## config.mk

```make
export PLATFORM = ihp-sg13g2
export DESIGN_NAME = move_fetch
export DESIGN_NICKNAME = d
export VERILOG_FILES = /design/src/rtl/move_fetch_pkg.sv /design/src/rtl/move_fetch_lat.sv /design/src/rtl/move_fetch.sv
export SDC_FILE = /design/constraint.sdc
export NUM_CORES = 1
export LEC_CHECK = 0
export BUFFER_PORTS_ARGS = -buffer_cell sg13g2_buf_2
export CAP_MARGIN = 20
export CORE_ASPECT_RATIO = 0.7
export CORE_MARGIN = 24
export CORE_UTILIZATION = 49
export DETAILED_ROUTE_END_ITERATION = 6
export PLACE_DENSITY_LB_ADDON = 0.05
export SETUP_SLACK_MARGIN = 0.3
export SLEW_MARGIN = 20
export SYNTH_ARGS = -nofsm -noshare
export SYNTH_HDL_FRONTEND = slang
export SYNTH_SLANG_ARGS = --single-unit
export TNS_END_PERCENT = 1
```

## constraint.sdc

```tcl
create_clock -name clk -period 1.25 [get_ports clk]
set_input_delay 0.0625 -clock clk [delete_from_list [all_inputs] [get_ports clk]]
set_output_delay 0.0625 -clock clk [all_outputs]
set_load 0.005 [all_outputs]
```

## src/rtl/move_fetch_pkg.sv

```systemverilog
// Shared definitions for the move-list fetch path: list geometry, entry flag
// offsets (relative to EVAL_WIDTH) and the fetch FSM state encoding.
package move_fetch_pkg;

   localparam int MAX_POSITIONS          = 256;
   localparam int DEF_MAX_POSITIONS_LOG2 = $clog2(MAX_POSITIONS);
   localparam int DEF_EVAL_WIDTH         = 16;
   localparam int DEF_RAM_WIDTH          = DEF_EVAL_WIDTH + 8;

   // Flag bits sit directly above the signed eval field; move_sort uses the same layout.
   localparam int OFS_PV          = 3;
   localparam int OFS_CAPTURE     = 2;
   localparam int OFS_WHITE_CHECK = 1;
   localparam int OFS_BLACK_CHECK = 0;

   typedef enum logic [2:0] {
      ST_IDLE,
      ST_WAIT_SORT,
      ST_CLEAR,
      ST_SETTLE,
      ST_READ,
      ST_PRESENT,
      ST_FINISH
   } fetch_state_t;

   function automatic int flag_bit(input int eval_width, input int ofs);
      return eval_width + ofs;
   endfunction

endpackage

```

## src/rtl/move_fetch_lat.sv

```systemverilog
// Loadable down-counter used for both the post-clear settle delay and the
// port-B read latency wait; saturates at zero.
module move_fetch_lat #(
   parameter int W = 2
) (
   input  logic         clk,
   input  logic         reset_n,
   input  logic         i_load,
   input  logic [W-1:0] i_val,
   input  logic         i_dec,
   output logic         o_zero,
   output logic         o_one
);

   logic [W-1:0] r_cnt;

   always_ff @(posedge clk or negedge reset_n) begin
      if (!reset_n) begin
         r_cnt <= '0;
      end else if (i_load) begin
         r_cnt <= i_val;
      end else if (i_dec && (r_cnt != '0)) begin
         r_cnt <= r_cnt - 1'b1;
      end
   end

   assign o_zero = (r_cnt == '0);
   assign o_one  = (r_cnt <= W'(1));

endmodule

```

## src/rtl/move_fetch.sv

```systemverilog
// Reads the sorted move list out of move_sort port B and hands it out one
// entry per valid/ready handshake. MOVE_FETCH_SKIP_ILLEGAL_EN drops entries
// that leave the side to move in check and adds the skip_count output.
module move_fetch
   import move_fetch_pkg::*;
#(
   parameter int RAM_WIDTH          = DEF_RAM_WIDTH,
   parameter int EVAL_WIDTH         = DEF_EVAL_WIDTH,
   parameter int MAX_POSITIONS_LOG2 = DEF_MAX_POSITIONS_LOG2,
   parameter int RD_LATENCY         = 2,
   parameter int SETTLE_CYCLES      = 2
) (
   input  logic                          clk,
   input  logic                          reset_n,
   input  logic                          fetch_start,
   input  logic                          fetch_abort,
   input  logic                          white_to_move,
   input  logic [MAX_POSITIONS_LOG2-1:0] move_count,
   input  logic                          sort_complete,
   output logic                          sort_clear,
   output logic [MAX_POSITIONS_LOG2-1:0] ram_rd_addr,
   input  logic [RAM_WIDTH-1:0]          ram_rd_data,
   output logic                          move_valid,
   input  logic                          move_ready,
   output logic [RAM_WIDTH-1:0]          move_data,
   output logic [MAX_POSITIONS_LOG2-1:0] move_index,
   output logic                          move_last,
   output logic                          fetch_busy,
   output logic                          fetch_done
`ifdef MOVE_FETCH_SKIP_ILLEGAL_EN
   ,output logic [MAX_POSITIONS_LOG2-1:0] skip_count
`endif
);

   localparam int AW      = MAX_POSITIONS_LOG2;
   localparam int LAT_MAX = (SETTLE_CYCLES > RD_LATENCY) ? SETTLE_CYCLES : RD_LATENCY;
   localparam int LAT_W   = $clog2(LAT_MAX + 1);
   localparam logic [LAT_W-1:0] SETTLE_LD = LAT_W'(SETTLE_CYCLES);
   localparam logic [LAT_W-1:0] RD_LD     = LAT_W'(RD_LATENCY);

   fetch_state_t         r_state;
   logic                 r_start_d;
   logic                 r_abort_pend;
   logic [AW-1:0]        r_cnt;
   logic [AW-1:0]        r_idx;
   logic                 r_sort_clear;
   logic [AW-1:0]        r_ram_rd_addr;
   logic                 r_move_valid;
   logic [RAM_WIDTH-1:0] r_move_data;
   logic [AW-1:0]        r_move_index;
   logic                 r_move_last;
   logic                 r_busy;
   logic                 r_fetch_done;

   logic                 w_start_rise;
   logic                 w_idx_last;
   logic                 w_hs;
   logic [AW-1:0]        w_nxt_idx;
   logic                 w_lat_load;
   logic [LAT_W-1:0]     w_lat_val;
   logic                 w_lat_dec;
   logic                 w_lat_zero;
   logic                 w_lat_one;

`ifdef MOVE_FETCH_SKIP_ILLEGAL_EN
   localparam int WCHK = EVAL_WIDTH + OFS_WHITE_CHECK;
   localparam int BCHK = EVAL_WIDTH + OFS_BLACK_CHECK;
   logic [AW-1:0]        r_skip;
   logic                 r_pend_vld;
   logic [RAM_WIDTH-1:0] r_pend_data;
   logic [AW-1:0]        r_pend_idx;
   logic                 w_illegal;

   assign w_illegal  = white_to_move ? ram_rd_data[WCHK] : ram_rd_data[BCHK];
   assign skip_count = r_skip;
`else
   logic w_unused_wtm;
   assign w_unused_wtm = white_to_move;
`endif

   assign w_start_rise = fetch_start & ~r_start_d;
   // r_cnt is non-zero whenever this matters, so cnt-1 never wraps
   assign w_idx_last   = (r_cnt != '0) && (r_idx == r_cnt - 1'b1);
   assign w_hs         = r_move_valid & move_ready;
   assign w_nxt_idx    = r_idx + 1'b1;
   assign w_lat_dec    = (r_state == ST_SETTLE) || (r_state == ST_READ);

   always_comb begin
      w_lat_load = 1'b0;
      w_lat_val  = RD_LD;
      case (r_state)
         ST_CLEAR: begin
            w_lat_load = 1'b1;
            w_lat_val  = SETTLE_LD;
         end
         ST_SETTLE:  w_lat_load = w_lat_one;
         ST_READ:    w_lat_load = w_lat_zero;
         ST_PRESENT: w_lat_load = w_hs;
         default:    w_lat_load = 1'b0;
      endcase
   end

   move_fetch_lat #(.W(LAT_W)) u_lat (
      .clk     (clk),
      .reset_n (reset_n),
      .i_load  (w_lat_load),
      .i_val   (w_lat_val),
      .i_dec   (w_lat_dec),
      .o_zero  (w_lat_zero),
      .o_one   (w_lat_one)
   );

   always_ff @(posedge clk or negedge reset_n) begin
      if (!reset_n) begin
         r_state       <= ST_IDLE;
         r_start_d     <= 1'b0;
         r_abort_pend  <= 1'b0;
         r_cnt         <= '0;
         r_idx         <= '0;
         r_sort_clear  <= 1'b0;
         r_ram_rd_addr <= '0;
         r_move_valid  <= 1'b0;
         r_move_data   <= '0;
         r_move_index  <= '0;
         r_move_last   <= 1'b0;
         r_busy        <= 1'b0;
         r_fetch_done  <= 1'b0;
`ifdef MOVE_FETCH_SKIP_ILLEGAL_EN
         r_skip        <= '0;
         r_pend_vld    <= 1'b0;
         r_pend_data   <= '0;
         r_pend_idx    <= '0;
`endif
      end else begin
         r_start_d    <= fetch_start;
         r_sort_clear <= 1'b0;
         r_fetch_done <= 1'b0;
         case (r_state)
            ST_IDLE: begin
               if (w_start_rise) begin
                  r_cnt        <= move_count;
                  r_busy       <= 1'b1;
                  r_abort_pend <= 1'b0;
                  r_state      <= ST_WAIT_SORT;
`ifdef MOVE_FETCH_SKIP_ILLEGAL_EN
                  r_skip       <= '0;
                  r_pend_vld   <= 1'b0;
`endif
               end
            end
            ST_WAIT_SORT: begin
               // an abort racing sort_complete still clears move_sort out of DONE
               if (sort_complete) begin
                  r_sort_clear <= 1'b1;
                  r_abort_pend <= fetch_abort;
                  r_state      <= ST_CLEAR;
               end else if (fetch_abort) begin
                  r_fetch_done <= 1'b1;
                  r_state      <= ST_FINISH;
               end
            end
            ST_CLEAR: begin
               r_idx <= '0;
               if (r_abort_pend || fetch_abort) begin
                  r_fetch_done <= 1'b1;
                  r_state      <= ST_FINISH;
               end else begin
                  r_state <= ST_SETTLE;
               end
            end
            ST_SETTLE: begin
               if (fetch_abort || (w_lat_one && (r_cnt == '0))) begin
                  r_fetch_done <= 1'b1;
                  r_state      <= ST_FINISH;
               end else if (w_lat_one) begin
                  r_ram_rd_addr <= r_idx;
                  r_state       <= ST_READ;
               end
            end
            ST_READ: begin
               if (fetch_abort) begin
                  r_fetch_done <= 1'b1;
                  r_state      <= ST_FINISH;
               end else if (w_lat_zero) begin
`ifdef MOVE_FETCH_SKIP_ILLEGAL_EN
                  // one legal entry is held back until the next legal one (or the end) is seen
                  if (w_illegal) begin
                     r_skip <= r_skip + 1'b1;
                     if (w_idx_last && r_pend_vld) begin
                        r_move_data  <= r_pend_data;
                        r_move_index <= r_pend_idx;
                        r_move_last  <= 1'b1;
                        r_move_valid <= 1'b1;
                        r_pend_vld   <= 1'b0;
                        r_state      <= ST_PRESENT;
                     end else if (w_idx_last) begin
                        r_fetch_done <= 1'b1;
                        r_state      <= ST_FINISH;
                     end else begin
                        r_idx         <= w_nxt_idx;
                        r_ram_rd_addr <= w_nxt_idx;
                     end
                  end else if (!r_pend_vld && w_idx_last) begin
                     r_move_data  <= ram_rd_data;
                     r_move_index <= r_idx;
                     r_move_last  <= 1'b1;
                     r_move_valid <= 1'b1;
                     r_state      <= ST_PRESENT;
                  end else if (!r_pend_vld) begin
                     r_pend_data   <= ram_rd_data;
                     r_pend_idx    <= r_idx;
                     r_pend_vld    <= 1'b1;
                     r_idx         <= w_nxt_idx;
                     r_ram_rd_addr <= w_nxt_idx;
                  end else begin
                     r_move_data  <= r_pend_data;
                     r_move_index <= r_pend_idx;
                     r_move_last  <= 1'b0;
                     r_move_valid <= 1'b1;
                     r_pend_data  <= ram_rd_data;
                     r_pend_idx   <= r_idx;
                     r_state      <= ST_PRESENT;
                  end
`else
                  r_move_data  <= ram_rd_data;
                  r_move_index <= r_idx;
                  r_move_last  <= w_idx_last;
                  r_move_valid <= 1'b1;
                  r_state      <= ST_PRESENT;
`endif
               end
            end
            ST_PRESENT: begin
               if (w_hs || fetch_abort) begin
                  r_move_valid <= 1'b0;
                  if (r_move_last || fetch_abort) begin
                     r_fetch_done <= 1'b1;
                     r_state      <= ST_FINISH;
                  end
`ifdef MOVE_FETCH_SKIP_ILLEGAL_EN
                  else if (w_idx_last) begin
                     r_move_data  <= r_pend_data;
                     r_move_index <= r_pend_idx;
                     r_move_last  <= 1'b1;
                     r_pend_vld   <= 1'b0;
                  end
`endif
                  else begin
                     r_idx         <= w_nxt_idx;
                     r_ram_rd_addr <= w_nxt_idx;
                     r_state       <= ST_READ;
                  end
               end
`ifdef MOVE_FETCH_SKIP_ILLEGAL_EN
               else if (!r_move_valid) begin
                  r_move_valid <= 1'b1;
               end
`endif
            end
            ST_FINISH: begin
               r_busy  <= 1'b0;
               r_state <= ST_IDLE;
            end
            default: r_state <= ST_IDLE;
         endcase
      end
   end

   assign sort_clear  = r_sort_clear;
   assign ram_rd_addr = r_ram_rd_addr;
   assign move_valid  = r_move_valid;
   assign move_data   = r_move_data;
   assign move_index  = r_move_index;
   assign move_last   = r_move_last;
   assign fetch_busy  = r_busy;
   assign fetch_done  = r_fetch_done;

endmodule

```

* After elaboration in Yosys (flattened, before gate mapping) *
Index checks and enable logic that the tools add are counted.

cells by class
  reduce and logical (&&, ||, !) cells = 27
  equal/unequal tests = 18
  $add $sub $neg = 3
  mux-type cells = 38
  order comparisons = 1
  bitwise gates (word level) = 4

operator list
  operator                                                                count
  8-bit 2-to-1 mux                                                        4
  8-bit case mux with 2 select lines                                      2
  3-bit 2-to-1 mux                                                        9
  3-bit case mux with 6 select lines                                      1
  2-bit != test (second input constant)                                   8
  1-bit 2-to-1 mux                                                        14
  2-bit nonzero test                                                      7
  5-bit AND reduction                                                     2
  3-bit equality test (second input constant)                             3
  3-bit AND reduction                                                     3
  8-bit by 1-bit adder with 8-bit output (second input constant)          1
  8-bit equality test                                                     1
  8-bit logical NOT                                                       1
  8-bit nonzero test                                                      1
  8-bit by 1-bit subtractor with 8-bit output (second input constant)     1
  3-bit by 2-bit equality test with 1-bit output (second input constant)  2
  2-bit 2-to-1 mux                                                        3
  3-bit != test (second input constant)                                   2
  1-bit case mux with 2 select lines                                      3
  1-bit logical OR                                                        5
  1-bit case mux with 5 select lines                                      1
  1-bit case mux with 4 select lines                                      1
  2-bit AND reduction                                                     2
  4-bit AND reduction                                                     1
  9 further kinds                                                         13

storage, ports and cells
  input port bits = 39
  output and inout bits = 45
  register bits after elaboration = 68
  word-level logic and storage cells = 105

* Depth between registers and ports, before layout *
Gate-level depths: netlist (run 1).

  word-level depth = 5
  gate-level depth with buffers = 7
  depth with buffers taken out = 5

* Hierarchy *
Synthesis (run 1) repeated with hierarchy kept, for this count alone.

unflattened totals
  cells, all modules = 311
  area, all modules = 6,030.9 sq um

by module, submodules not included
  module          instances  area an instance (sq um)  cells each  seq. area each (sq um)
  move_fetch      1          5,849.5                   299         3,233.3
  move_fetch_lat  1          181.4                     12          98.0

* Least setup slack after synthesis (run 1) *
No wires, ideal clock.

  path kind = reg-to-reg
  start point = register r_idx[2]
  end point = register r_ram_rd_addr[7], in the netlist ram_rd_addr[7]
  setup time = 122 ps
  stages on the path, launching flop included = 8
  buffers on the path = 2
  required time = 1,128 ps
  setup slack = 156 ps
  arrival time = 973 ps
  clock period less this slack = 1,094 ps
  cells stage by stage = dfrbpq_1 buf_8 and4_1 and3_1 buf_2 nand3_1 xnor2_1 mux2_1

between the ends
  word-level cells in the longest chain between the ends = 4

RTL lines
  what                                    line               text
  start, declared                         move_fetch.sv:45   logic [AW-1:0] r_idx;
  start signal, assigned                  move_fetch.sv:249  r_idx <= w_nxt_idx;
  8-bit by 1-bit adder with 8-bit output  move_fetch.sv:85   assign w_nxt_idx = r_idx + 1'b1;
  8-bit 2-to-1 mux                        move_fetch.sv:236  if (r_move_last || fetch_abort) begin
  8-bit 2-to-1 mux                        move_fetch.sv:234  if (w_hs || fetch_abort) begin
  8-bit case mux with 2 select lines      move_fetch.sv:138  case (r_state)
  end signal, assigned                    move_fetch.sv:176  r_ram_rd_addr <= r_idx;
  end signal, assigned                    move_fetch.sv:250  r_ram_rd_addr <= w_nxt_idx;
  end, declared                           move_fetch.sv:47   logic [AW-1:0] r_ram_rd_addr;

Every way passes these cells. The select of a mux whose other input is x is not followed.
A chain may end at the register's enable or synchronous reset.

* Final worst setup path (run 1) *
  start point = register r_state[1]
  end point = register r_state[1]

between the ends
  word-level cells in the longest chain between the ends = 3
  elaborated cells between the ends (all ways) = 13
  those cells by class = 10 x eq/ne; 1 x mux; 2 x reduce/logical

RTL lines
  what                                                                               line               text
  start, declared                                                                    move_fetch.sv:41   fetch_state_t r_state;
  start signal, assigned                                                             move_fetch.sv:115  r_state <= ST_IDLE;
  start signal, assigned                                                             move_fetch.sv:144  r_state <= ST_WAIT_SORT;
  start signal, assigned                                                             move_fetch.sv:156  r_state <= ST_CLEAR;
  3-bit by 2-bit equality test with 1-bit output (tied with other cells)             move_fetch.sv:138
  3-bit by 2-bit != test with 1-bit output (no source line) (tied with other cells)  -
  5-bit AND reduction (no source line)                                               -

Several ways; a longest one is shown, not always the timed one.

==> results of run 1 <==
[worst paths after layout]
path | endpoint | start | cells past startpoint | slack [ps]
worst min-delay path | move_valid | fetch_abort | 3 | 40
min in group asynchronous | fetch_done | reset_n | 2 | 310
max in group asynchronous | ram_rd_addr[1] | reset_n | 4 | 500
worst max-delay path | r_state[1] | r_state[1] | 7 | 180
worst min register to register | fetch_busy | fetch_busy | 2 | 310
worst max register to register | r_state[1] | r_state[1] | 7 | 180
[synthesized netlist by cell type (all sizes together)]
master,number
dfrbpq,68
nand3,6
nor3,8
mux2,51
nor2,18
nor4,6
nor2b,5
inv,9
a21o,6
a21oi,9
nand4,2
xor2,3
a221oi,2
and4,1
nand3b,3
buf,15
or4,2
and2,6
o21ai,26
a22oi,3
xnor2,13
and3,1
nand2,14
nand2b,7
or2,1
[cell families after synthesis]
kind of cell    share of synthesized area (%)
mux                                     15.69
xor+xnor                                3.937
simple gates                            12.64
flops                                   56.48
buf+inv                                 3.445
compound gates                          7.811
[layout make-up]
class                   count  area [µm²]
multi-input cells         193        2419
flip-flops and latches     68        3342
clock inverters            12       65.32
inverters                   9       50.80
fillers                   497        3297
clock buffers              17       391.9
repair buffers            175        1827
[critical path, stage by stage (launching register included)]
cell and delay (ps):
dfrbpq_2 240, nand3b_1 110, buf_2 100, nor2_2 40, nor4_2 180, buf_1 120
a21oi_1 70, o21ai_1 80
[where the power goes]
part / total [mW] / internal, mW / switching [mW]
combinational: 1.93 / 1.08 / 0.853
clock: 1.62 / 0.992 / 0.623
sequential: 4.11 / 3.81 / 0.298
total: 7.66 / 5.89 / 1.77
[flip-flops by register name, indices dropped and copies added (netlist names), 2 cells and up]
| register | count |
|---|---|
| move_data | 24 |
| move_index | 8 |
| r_cnt | 8 |
| r_idx | 8 |
| r_state | 3 |
| ram_rd_addr | 8 |
| u_lat.r_cnt | 2 |
[metrics by stage]
step                total power, mW  area, µm²  util [%]  hold WS, ps
global route                  8.048       8096     71.06        36.26
finish                        7.662       8096     71.06        39.61
global placement              5.751       6804     59.72        159.6
floorplan                     5.108       5899         -        94.73
CTS                           7.645       8072     70.86        20.98
detailed placement            5.779       6804     59.72        160.6
[cell usage in the layout, fill, tap and decap left out, types with 4 or more instances in the layout]
cell type / count
inv_1: 20
nand2b_1: 6
nor2_1: 15
nand2_1: 13
dfrbpq_1: 62
mux2_1: 51
buf_2: 96
nand3_1: 6
and2_1: 5
nor3_1: 6
buf_1: 39
dfrbpq_2: 6
a21oi_1: 8
a21o_1: 6
xnor2_1: 13
buf_8: 19
o21ai_1: 26
dlygate4sd3_1: 36
nor4_2: 4
[layer usage]
layer / share of wire, % / wire, µm / global-route usage, %
Metal5: 0 / 0 / 0
Metal4: 0.75 / 94 / 0
Metal3: 49 / 6162 / 12.14
Metal2: 50 / 6222 / 15.98
[what timing repair did]
item | 4_1_cts | 5_1_grt
endpoints found under the hold margin | 37 | 0
pin swaps | 10 | 6
setup buffers | 15 | 1
gates resized for setup | 24 | 6
setup endpoints to repair | 64 | 66
hold buffers | 36 | 0
==> results_dict.tcl, run 1 <==
set metrics [dict create \
    status "finished, violations left" \
    failed_checks "max-fanout violations" \
    num_rows 23 \
    power_density_mw_per_mm2 946.4 \
    crit_arrival_ps 1270 \
    grt_usage_pct 6.940 \
    max_cap_viol_count 0 \
    avgSynthCellArea_um2 20.70 \
    initial_utilization_pct 51.78 \
    synth_area_leaders "dfrbpq_1, mux2_1, o21ai_1" \
    finalMaxSlewViolations 0 \
    antenna_found_initial 0 \
    slew_headroom_pct 89.87 \
    start_kind "flop" \
    grt_overflow 0 \
    netlist_instances 285 \
    die_y_um 139.8 \
    dr.pass1.iters 4 \
    drc 0 \
    grt_pass1_vias 2885 \
    h-tree-depth 4 \
    syn_area_mm2 0.005899 \
    ys_seq_elements 68 \
    numCtsBuffers 17 \
    ys_seq_area_share_pct 56.48 \
    finalHoldViolCount 0 \
    drive_gt1_share_pct 29.54 \
    yosysTopAreaCell "dfrbpq_1" \
    clock-sinks 68 \
    crit_path_max_fanout 8 \
    fin_crit_ps 1069 \
    dieArea_mm2 0.02504 \
    stdcell_count 474 \
    wire_per_inst_um 26.33 \
    place_congestion 0.5206 \
    diodes 0 \
    ir_drop_uv 8899 \
    max_freq_ghz 0.9357 \
    cp.required_ps 1450 \
    setup_viol 0 \
    clk_path_buf_depth 2 \
    rsz0062_at_grt "true" \
    hp-class "in -> reg" \
    worstSetupPathType "reg -> reg" \
    dp_cells 393 \
    grt_first_pass_wirelength_um 19480 \
    synth_top_area_share_pct 56.48 \
    leakagePower_nw 277.1 \
    clkTransAtPathRegs_ps 30 \
    vias 2664 \
    cts_tree "built" \
    fin_tns_setup_ps 0 \
    nWellTaps 0 \
    drv_fanout 1 \
    fin_crit_sh_pct 85.50 \
    fin_worst_skew_ps 3.597 \
    yosysUniqueCellTypes 32 \
    hpwl_um 8733 \
    die_w_um 179.1 \
    area_growth_pct 37.25 \
    nNetsFinal 503 \
    vias_per_cell 5.620 \
    ant_nets 0 \
    grt_max_degree 17 \
    io-pin-count 84 \
    drt_iter0_markers 142 \
    coreArea_mm2 0.01139 \
    synth_fp_nets 324 \
    numPortBuffers 82 \
    root_buffer "buf_4" \
    tightest_slew_ps 254.0 \
    end_kind "flop" \
    dp_slack_ps 42.21 \
    insertion_delay_ps 330 \
    synth_warnings 1 \
    drt-total-wl_um 12480 \
    worst_slack_ps 181.3 \
]
Note: power is estimated with default switching activity, not from simulation.
==> run 2, diff against run 1 <==
--- a/config.mk
+++ b/config.mk
@@ -9,10 +9,12 @@
 export CAP_MARGIN = 20
 export CORE_ASPECT_RATIO = 0.7
 export CORE_MARGIN = 24
-export CORE_UTILIZATION = 49
+export CORE_UTILIZATION = 35
 export DETAILED_ROUTE_END_ITERATION = 6
+export MAX_ROUTING_LAYER = Metal4
 export PLACE_DENSITY_LB_ADDON = 0.05
 export SETUP_SLACK_MARGIN = 0.3
+export SKIP_CTS_REPAIR_TIMING = 1
 export SLEW_MARGIN = 20
 export SYNTH_ARGS = -nofsm -noshare
 export SYNTH_HDL_FRONTEND = slang
==> run 2 against run 1 <==
The run still ends with max-fanout violations unresolved. Clock skew grew 3.9 ps. Highest routed layer unchanged. Critical path type unchanged. Largest power group unchanged. Worst setup slack worse by 110 ps. Global-route usage rose by 0.48 points.
==> results_dict.tcl, run 2 (synthesis gave the netlist of run 1 again) <==
set metrics [dict create \
    internal_power_mw 6.854 \
    dr.pass1.iters 4 \
    grt_max_degree 17 \
    clk_path_buf_depth 2 \
    vias_per_cell 5.594 \
    coreArea_mm2 0.01641 \
    final_common_cell "buf_2" \
    max_freq_ghz 0.8503 \
    largest_reg_flops 24 \
    rsz0062_at_grt "true" \
    p_comb_share_pct 22.8 \
    fin_worst_skew_ps 7.535 \
    power_frac_seq_pct 46.1 \
    netSwitchingFraction_pct 22.02 \
    max_cap_viol_count 0 \
    start_kind "flop" \
    metal3_length_um 6533 \
    area_growth_pct 44.20 \
    power_switching_mw 1.935 \
    setup_viol 0 \
    failed_checks "max-fanout violations" \
    status "finished, violations left" \
    numCtsBuffers 17 \
    root_buffer "buf_8" \
    drc 0 \
    regArea_mm2 0.003337 \
    drt-metal2-wl_um 6179 \
    fillers 920 \
    crit_arrival_ps 1330 \
    grt_pass1_vias 2768 \
    die_w_um 203.2 \
    ir_drop_uv 10720 \
    nNetsFinal 502 \
    fin_tns_setup_ps 0 \
    crit_path_max_fanout 7 \
    multi_input_area_mm2 0.002415 \
    nWellTaps 0 \
    worstSetupPathType "reg -> reg" \
    fin_crit_sh_pct 94.08 \
    finalMaxSlewViolations 0 \
    place_congestion 0.6542 \
    pwr-share-clk_pct 31.1 \
    cp.required_ps 1400 \
    wl_metal4_um 153 \
    fin_crit_ps 1176 \
    leakagePower_nw 563.3 \
    grt_usage_pct 7.420 \
    ant_nets 0 \
    wire_per_inst_um 27.20 \
    hp-class "in -> async" \
    hpwl_um 9642 \
    diodes 0 \
    slew_headroom_pct 91.74 \
    clock-sinks 68 \
    whs_ps 15.69 \
    grt.busiest_layer "Metal2" \
    h-tree-depth 4 \
    grt_use_metal4_pct 0.05678 \
    numPortBuffers 82 \
    antenna_found_initial 0 \
    die_y_um 156.6 \
    cts_tree "built" \
    drt_iter0_markers 111 \
    use_metal2_pct 11.44 \
    drv_fanout 1 \
    end_kind "flop" \
    io-pin-count 84 \
    grtUsagemetal3_pct 9.942 \
    layout_common_cells "buf_2, dfrbpq_1, mux2_1" \
    vias 2646 \
    grt_first_pass_wirelength_um 18620 \
    drt-total-wl_um 12870 \
    rr_worst_depth 6 \
    num_rows 28 \
    grt_overflow 0 \
    finalHoldViolCount 0 \
    power_density_mw_per_mm2 1033 \
    insertion_delay_ps 290 \
    initial_utilization_pct 35.95 \
    clkTransAtPathRegs_ps 30 \
    drive_gt1_share_pct 29.39 \
    dieArea_mm2 0.03182 \
    tightest_slew_ps 207.1 \
]
-- run 2: critical path: stages (launching register included) --
cell and delay [ps]:
dfrbpq_2 220, nand3b_1 180, buf_8 130, nor4_2 150, buf_2 150, nand3_1 100, o21ai_1 120
-- run 2: cell type report --
class,instances,area share [%]
clock buffer,17,8.810
sequential,68,39.23
timing repair buffer,174,22.14
multi-input combinational,193,28.39
inverter,9,0.6613
clock inverter,12,0.7679
-- run 2: path summary, 6_finish.rpt --
check                           start          to  slack [ps]
min in group clk           move_ready  move_valid          50
hold / removal                reset_n   r_start_d          20
setup / recovery           r_state[2]    r_idx[7]          70
hold reg to reg            fetch_busy  fetch_busy         290
max in group asynchronous     reset_n    r_idx[5]         830
setup reg to reg           r_state[2]    r_idx[7]          70
-- run 2: per-stage QoR --
stage | total power, mW | area, µm² | std cells | worst slack, ps | utilization (%)
after detailed placement | 5.830 | 6851 | 397 | -14.02 | 41.75
after global placement | 5.819 | 6851 | 397 | -0.9652 | 41.75
after global routing | 9.231 | 8506 | 473 | -12.71 | 51.84
after floorplan | 5.108 | 5899 | 285 | 165.2 | -
final | 8.790 | 8506 | 473 | 73.94 | 51.84
after CTS | 8.602 | 7666 | 426 | -32.69 | 46.72
-- run 2: metal layers --
metal | vias to the layer above | share of wire, %
Metal1 | 1427 | -
Metal2 | 1192 | 48
Metal3 | 27 | 51
Metal4 | 0 | 1.2
Metal5 | - | 0
-- run 2: power groups by stage --
stage / sequential, mW / combinational (mW) / clock [mW]
final: 4.06 / 2.00 / 2.73
after global routing: 4.12 / 2.23 / 2.88
after CTS: 4.06 / 1.77 / 2.78
after detailed placement: 4.08 / 1.75 / 0
after global placement: 4.07 / 1.75 / 0
after floorplan: 4.05 / 1.05 / 0
==> run 3, diff against run 2 <==
--- a/config.mk
+++ b/config.mk
@@ -12,7 +12,7 @@
 export CORE_UTILIZATION = 35
 export DETAILED_ROUTE_END_ITERATION = 6
 export MAX_ROUTING_LAYER = Metal4
-export PLACE_DENSITY_LB_ADDON = 0.05
+export PLACE_DENSITY = 0.54
 export SETUP_SLACK_MARGIN = 0.3
 export SKIP_CTS_REPAIR_TIMING = 1
 export SLEW_MARGIN = 20
==> run 3 against run 2 <==
The flow still finishes with violations (max-fanout violations). Via count hardly changed. Final cell count stayed put. Total power is 0.90% lower. Non-clock buffer count stayed put. Clock power hardly changed. Sequential share of layout area is 0.55 points higher. Global-route usage is 0.16 points lower. Fmax is 0.80% lower. Register-to-register slack hardly changed. Combinational power is 6% lower. Sequential cell count stayed put. Largest power group unchanged. Highest routed layer unchanged.
==> results_dict.tcl, run 3 (synthesis gave the netlist of run 1 again) <==
set metrics [dict create \
    metal3_length_um 6764 \
    wire_per_inst_um 27.44 \
    die_w_um 203.2 \
    final_common_cell "buf_2" \
    drv_fanout 1 \
    drt-metal2-wl_um 6153 \
    area_growth_pct 42.14 \
    ant_nets 0 \
    nWellTaps 0 \
    fin_crit_sh_pct 94.84 \
    fin_worst_skew_ps 10.28 \
    drt-total-wl_um 12980 \
    status "finished, violations left" \
    root_buffer "buf_8" \
    initial_utilization_pct 35.95 \
    h-tree-depth 4 \
    vias 2645 \
    drive_gt1_share_pct 27.06 \
    crit_path_max_fanout 7 \
    rsz0062_at_grt "true" \
    numPortBuffers 82 \
    end_kind "flop" \
    tightest_slew_ps 248.2 \
    nNetsFinal 502 \
    fin_tns_setup_ps 0 \
    failed_checks "max-fanout violations" \
    cts_tree "built" \
    wl_metal4_um 62 \
    coreArea_mm2 0.01641 \
    clkTransAtPathRegs_ps 30 \
    max_cap_viol_count 0 \
    max_freq_ghz 0.8435 \
    num_rows 28 \
    drc 0 \
    start_kind "flop" \
    layout_common_cells "buf_2, dfrbpq_1, mux2_1" \
    dieArea_mm2 0.03182 \
    numCtsBuffers 17 \
    largest_reg_flops 24 \
    worstSetupPathType "reg -> reg" \
    setup_viol 0 \
    io-pin-count 84 \
    clk_path_buf_depth 2 \
    drt_iter0_markers 163 \
    fin_crit_ps 1186 \
    ir_drop_uv 6896 \
    crit_arrival_ps 1360 \
    grt_pass1_vias 2738 \
    whs_ps 12.15 \
    hp-class "in -> reg" \
    grt_usage_pct 7.262 \
    hpwl_um 9618 \
    finalHoldViolCount 0 \
    finalMaxSlewViolations 0 \
    insertion_delay_ps 300 \
    slew_headroom_pct 90.10 \
    dr.pass1.iters 4 \
    grt_max_degree 17 \
    die_y_um 156.6 \
    power_density_mw_per_mm2 1039 \
    cp.required_ps 1430 \
    clock-sinks 68 \
    place_congestion 0.6888 \
    grt_overflow 0 \
    diodes 0 \
    leakagePower_nw 574.0 \
    vias_per_cell 5.592 \
    rrSetupSlack_ps 60 \
    fillers 889 \
    grt_first_pass_wirelength_um 18270 \
    antenna_found_initial 0 \
]
==> run 3: final timing paths <==
check	start	to	cells after the start
max	r_state[2]	move_data[10]	7
min	sort_complete	sort_clear	3
max reg2reg	r_state[2]	move_data[10]	7
min reg2reg	fetch_busy	fetch_busy	2
max in group asynchronous	reset_n	move_data[21]	3
min in group asynchronous	reset_n	move_data[16]	1
==> run 3: final cells by class <==
cell class                      count  area [µm²]  share of cell area (%)
Clock buffer                       17       749.3                   8.937
Clock inverter                     12       65.32                  0.7791
Inverter                            9       48.99                  0.5843
Multi-Input combinational cell    193        2379                   28.37
Sequential cell                    68        3335                   39.77
Timing Repair Buffer              174        1807                   21.55
==> run 3: power breakdown <==
part	switching (mW)	internal (mW)
Sequential	0.270	3.81
Combinational	0.847	1.04
Clock	0.798	1.94
==> run 3: per-layer routing <==
layer / up-vias / share of wire (%) / GRT usage, %
Metal2: 1202 / 47 / 10.52
Metal5: - / 0 / -
Metal1: 1420 / - / -
Metal4: 0 / 0.48 / 0
Metal3: 23 / 52 / 10.28
==> run 3: critical path: stages (launching register included) <==
cell      delay (ps)
dfrbpq_2         210
buf_1             90
nor2b_1          150
nand4_1          120
buf_2            120
buf_4            110
buf_2            120
mux2_1           150
==> run 3: per-stage QoR <==
step | instances | worst slack (ps) | area [µm²] | util [%] | power, mW
after floorplan | 285 | 165.2 | 5899 | - | 5.108
after global placement | 407 | 49.02 | 6936 | 42.27 | 5.837
after detailed placement | 407 | 6.572 | 6936 | 42.27 | 5.850
after CTS | 436 | 5.001 | 7751 | 47.24 | 8.632
after global routing | 473 | -6.368 | 8384 | 51.09 | 9.102
final | 473 | 64.45 | 8384 | 51.09 | 8.711
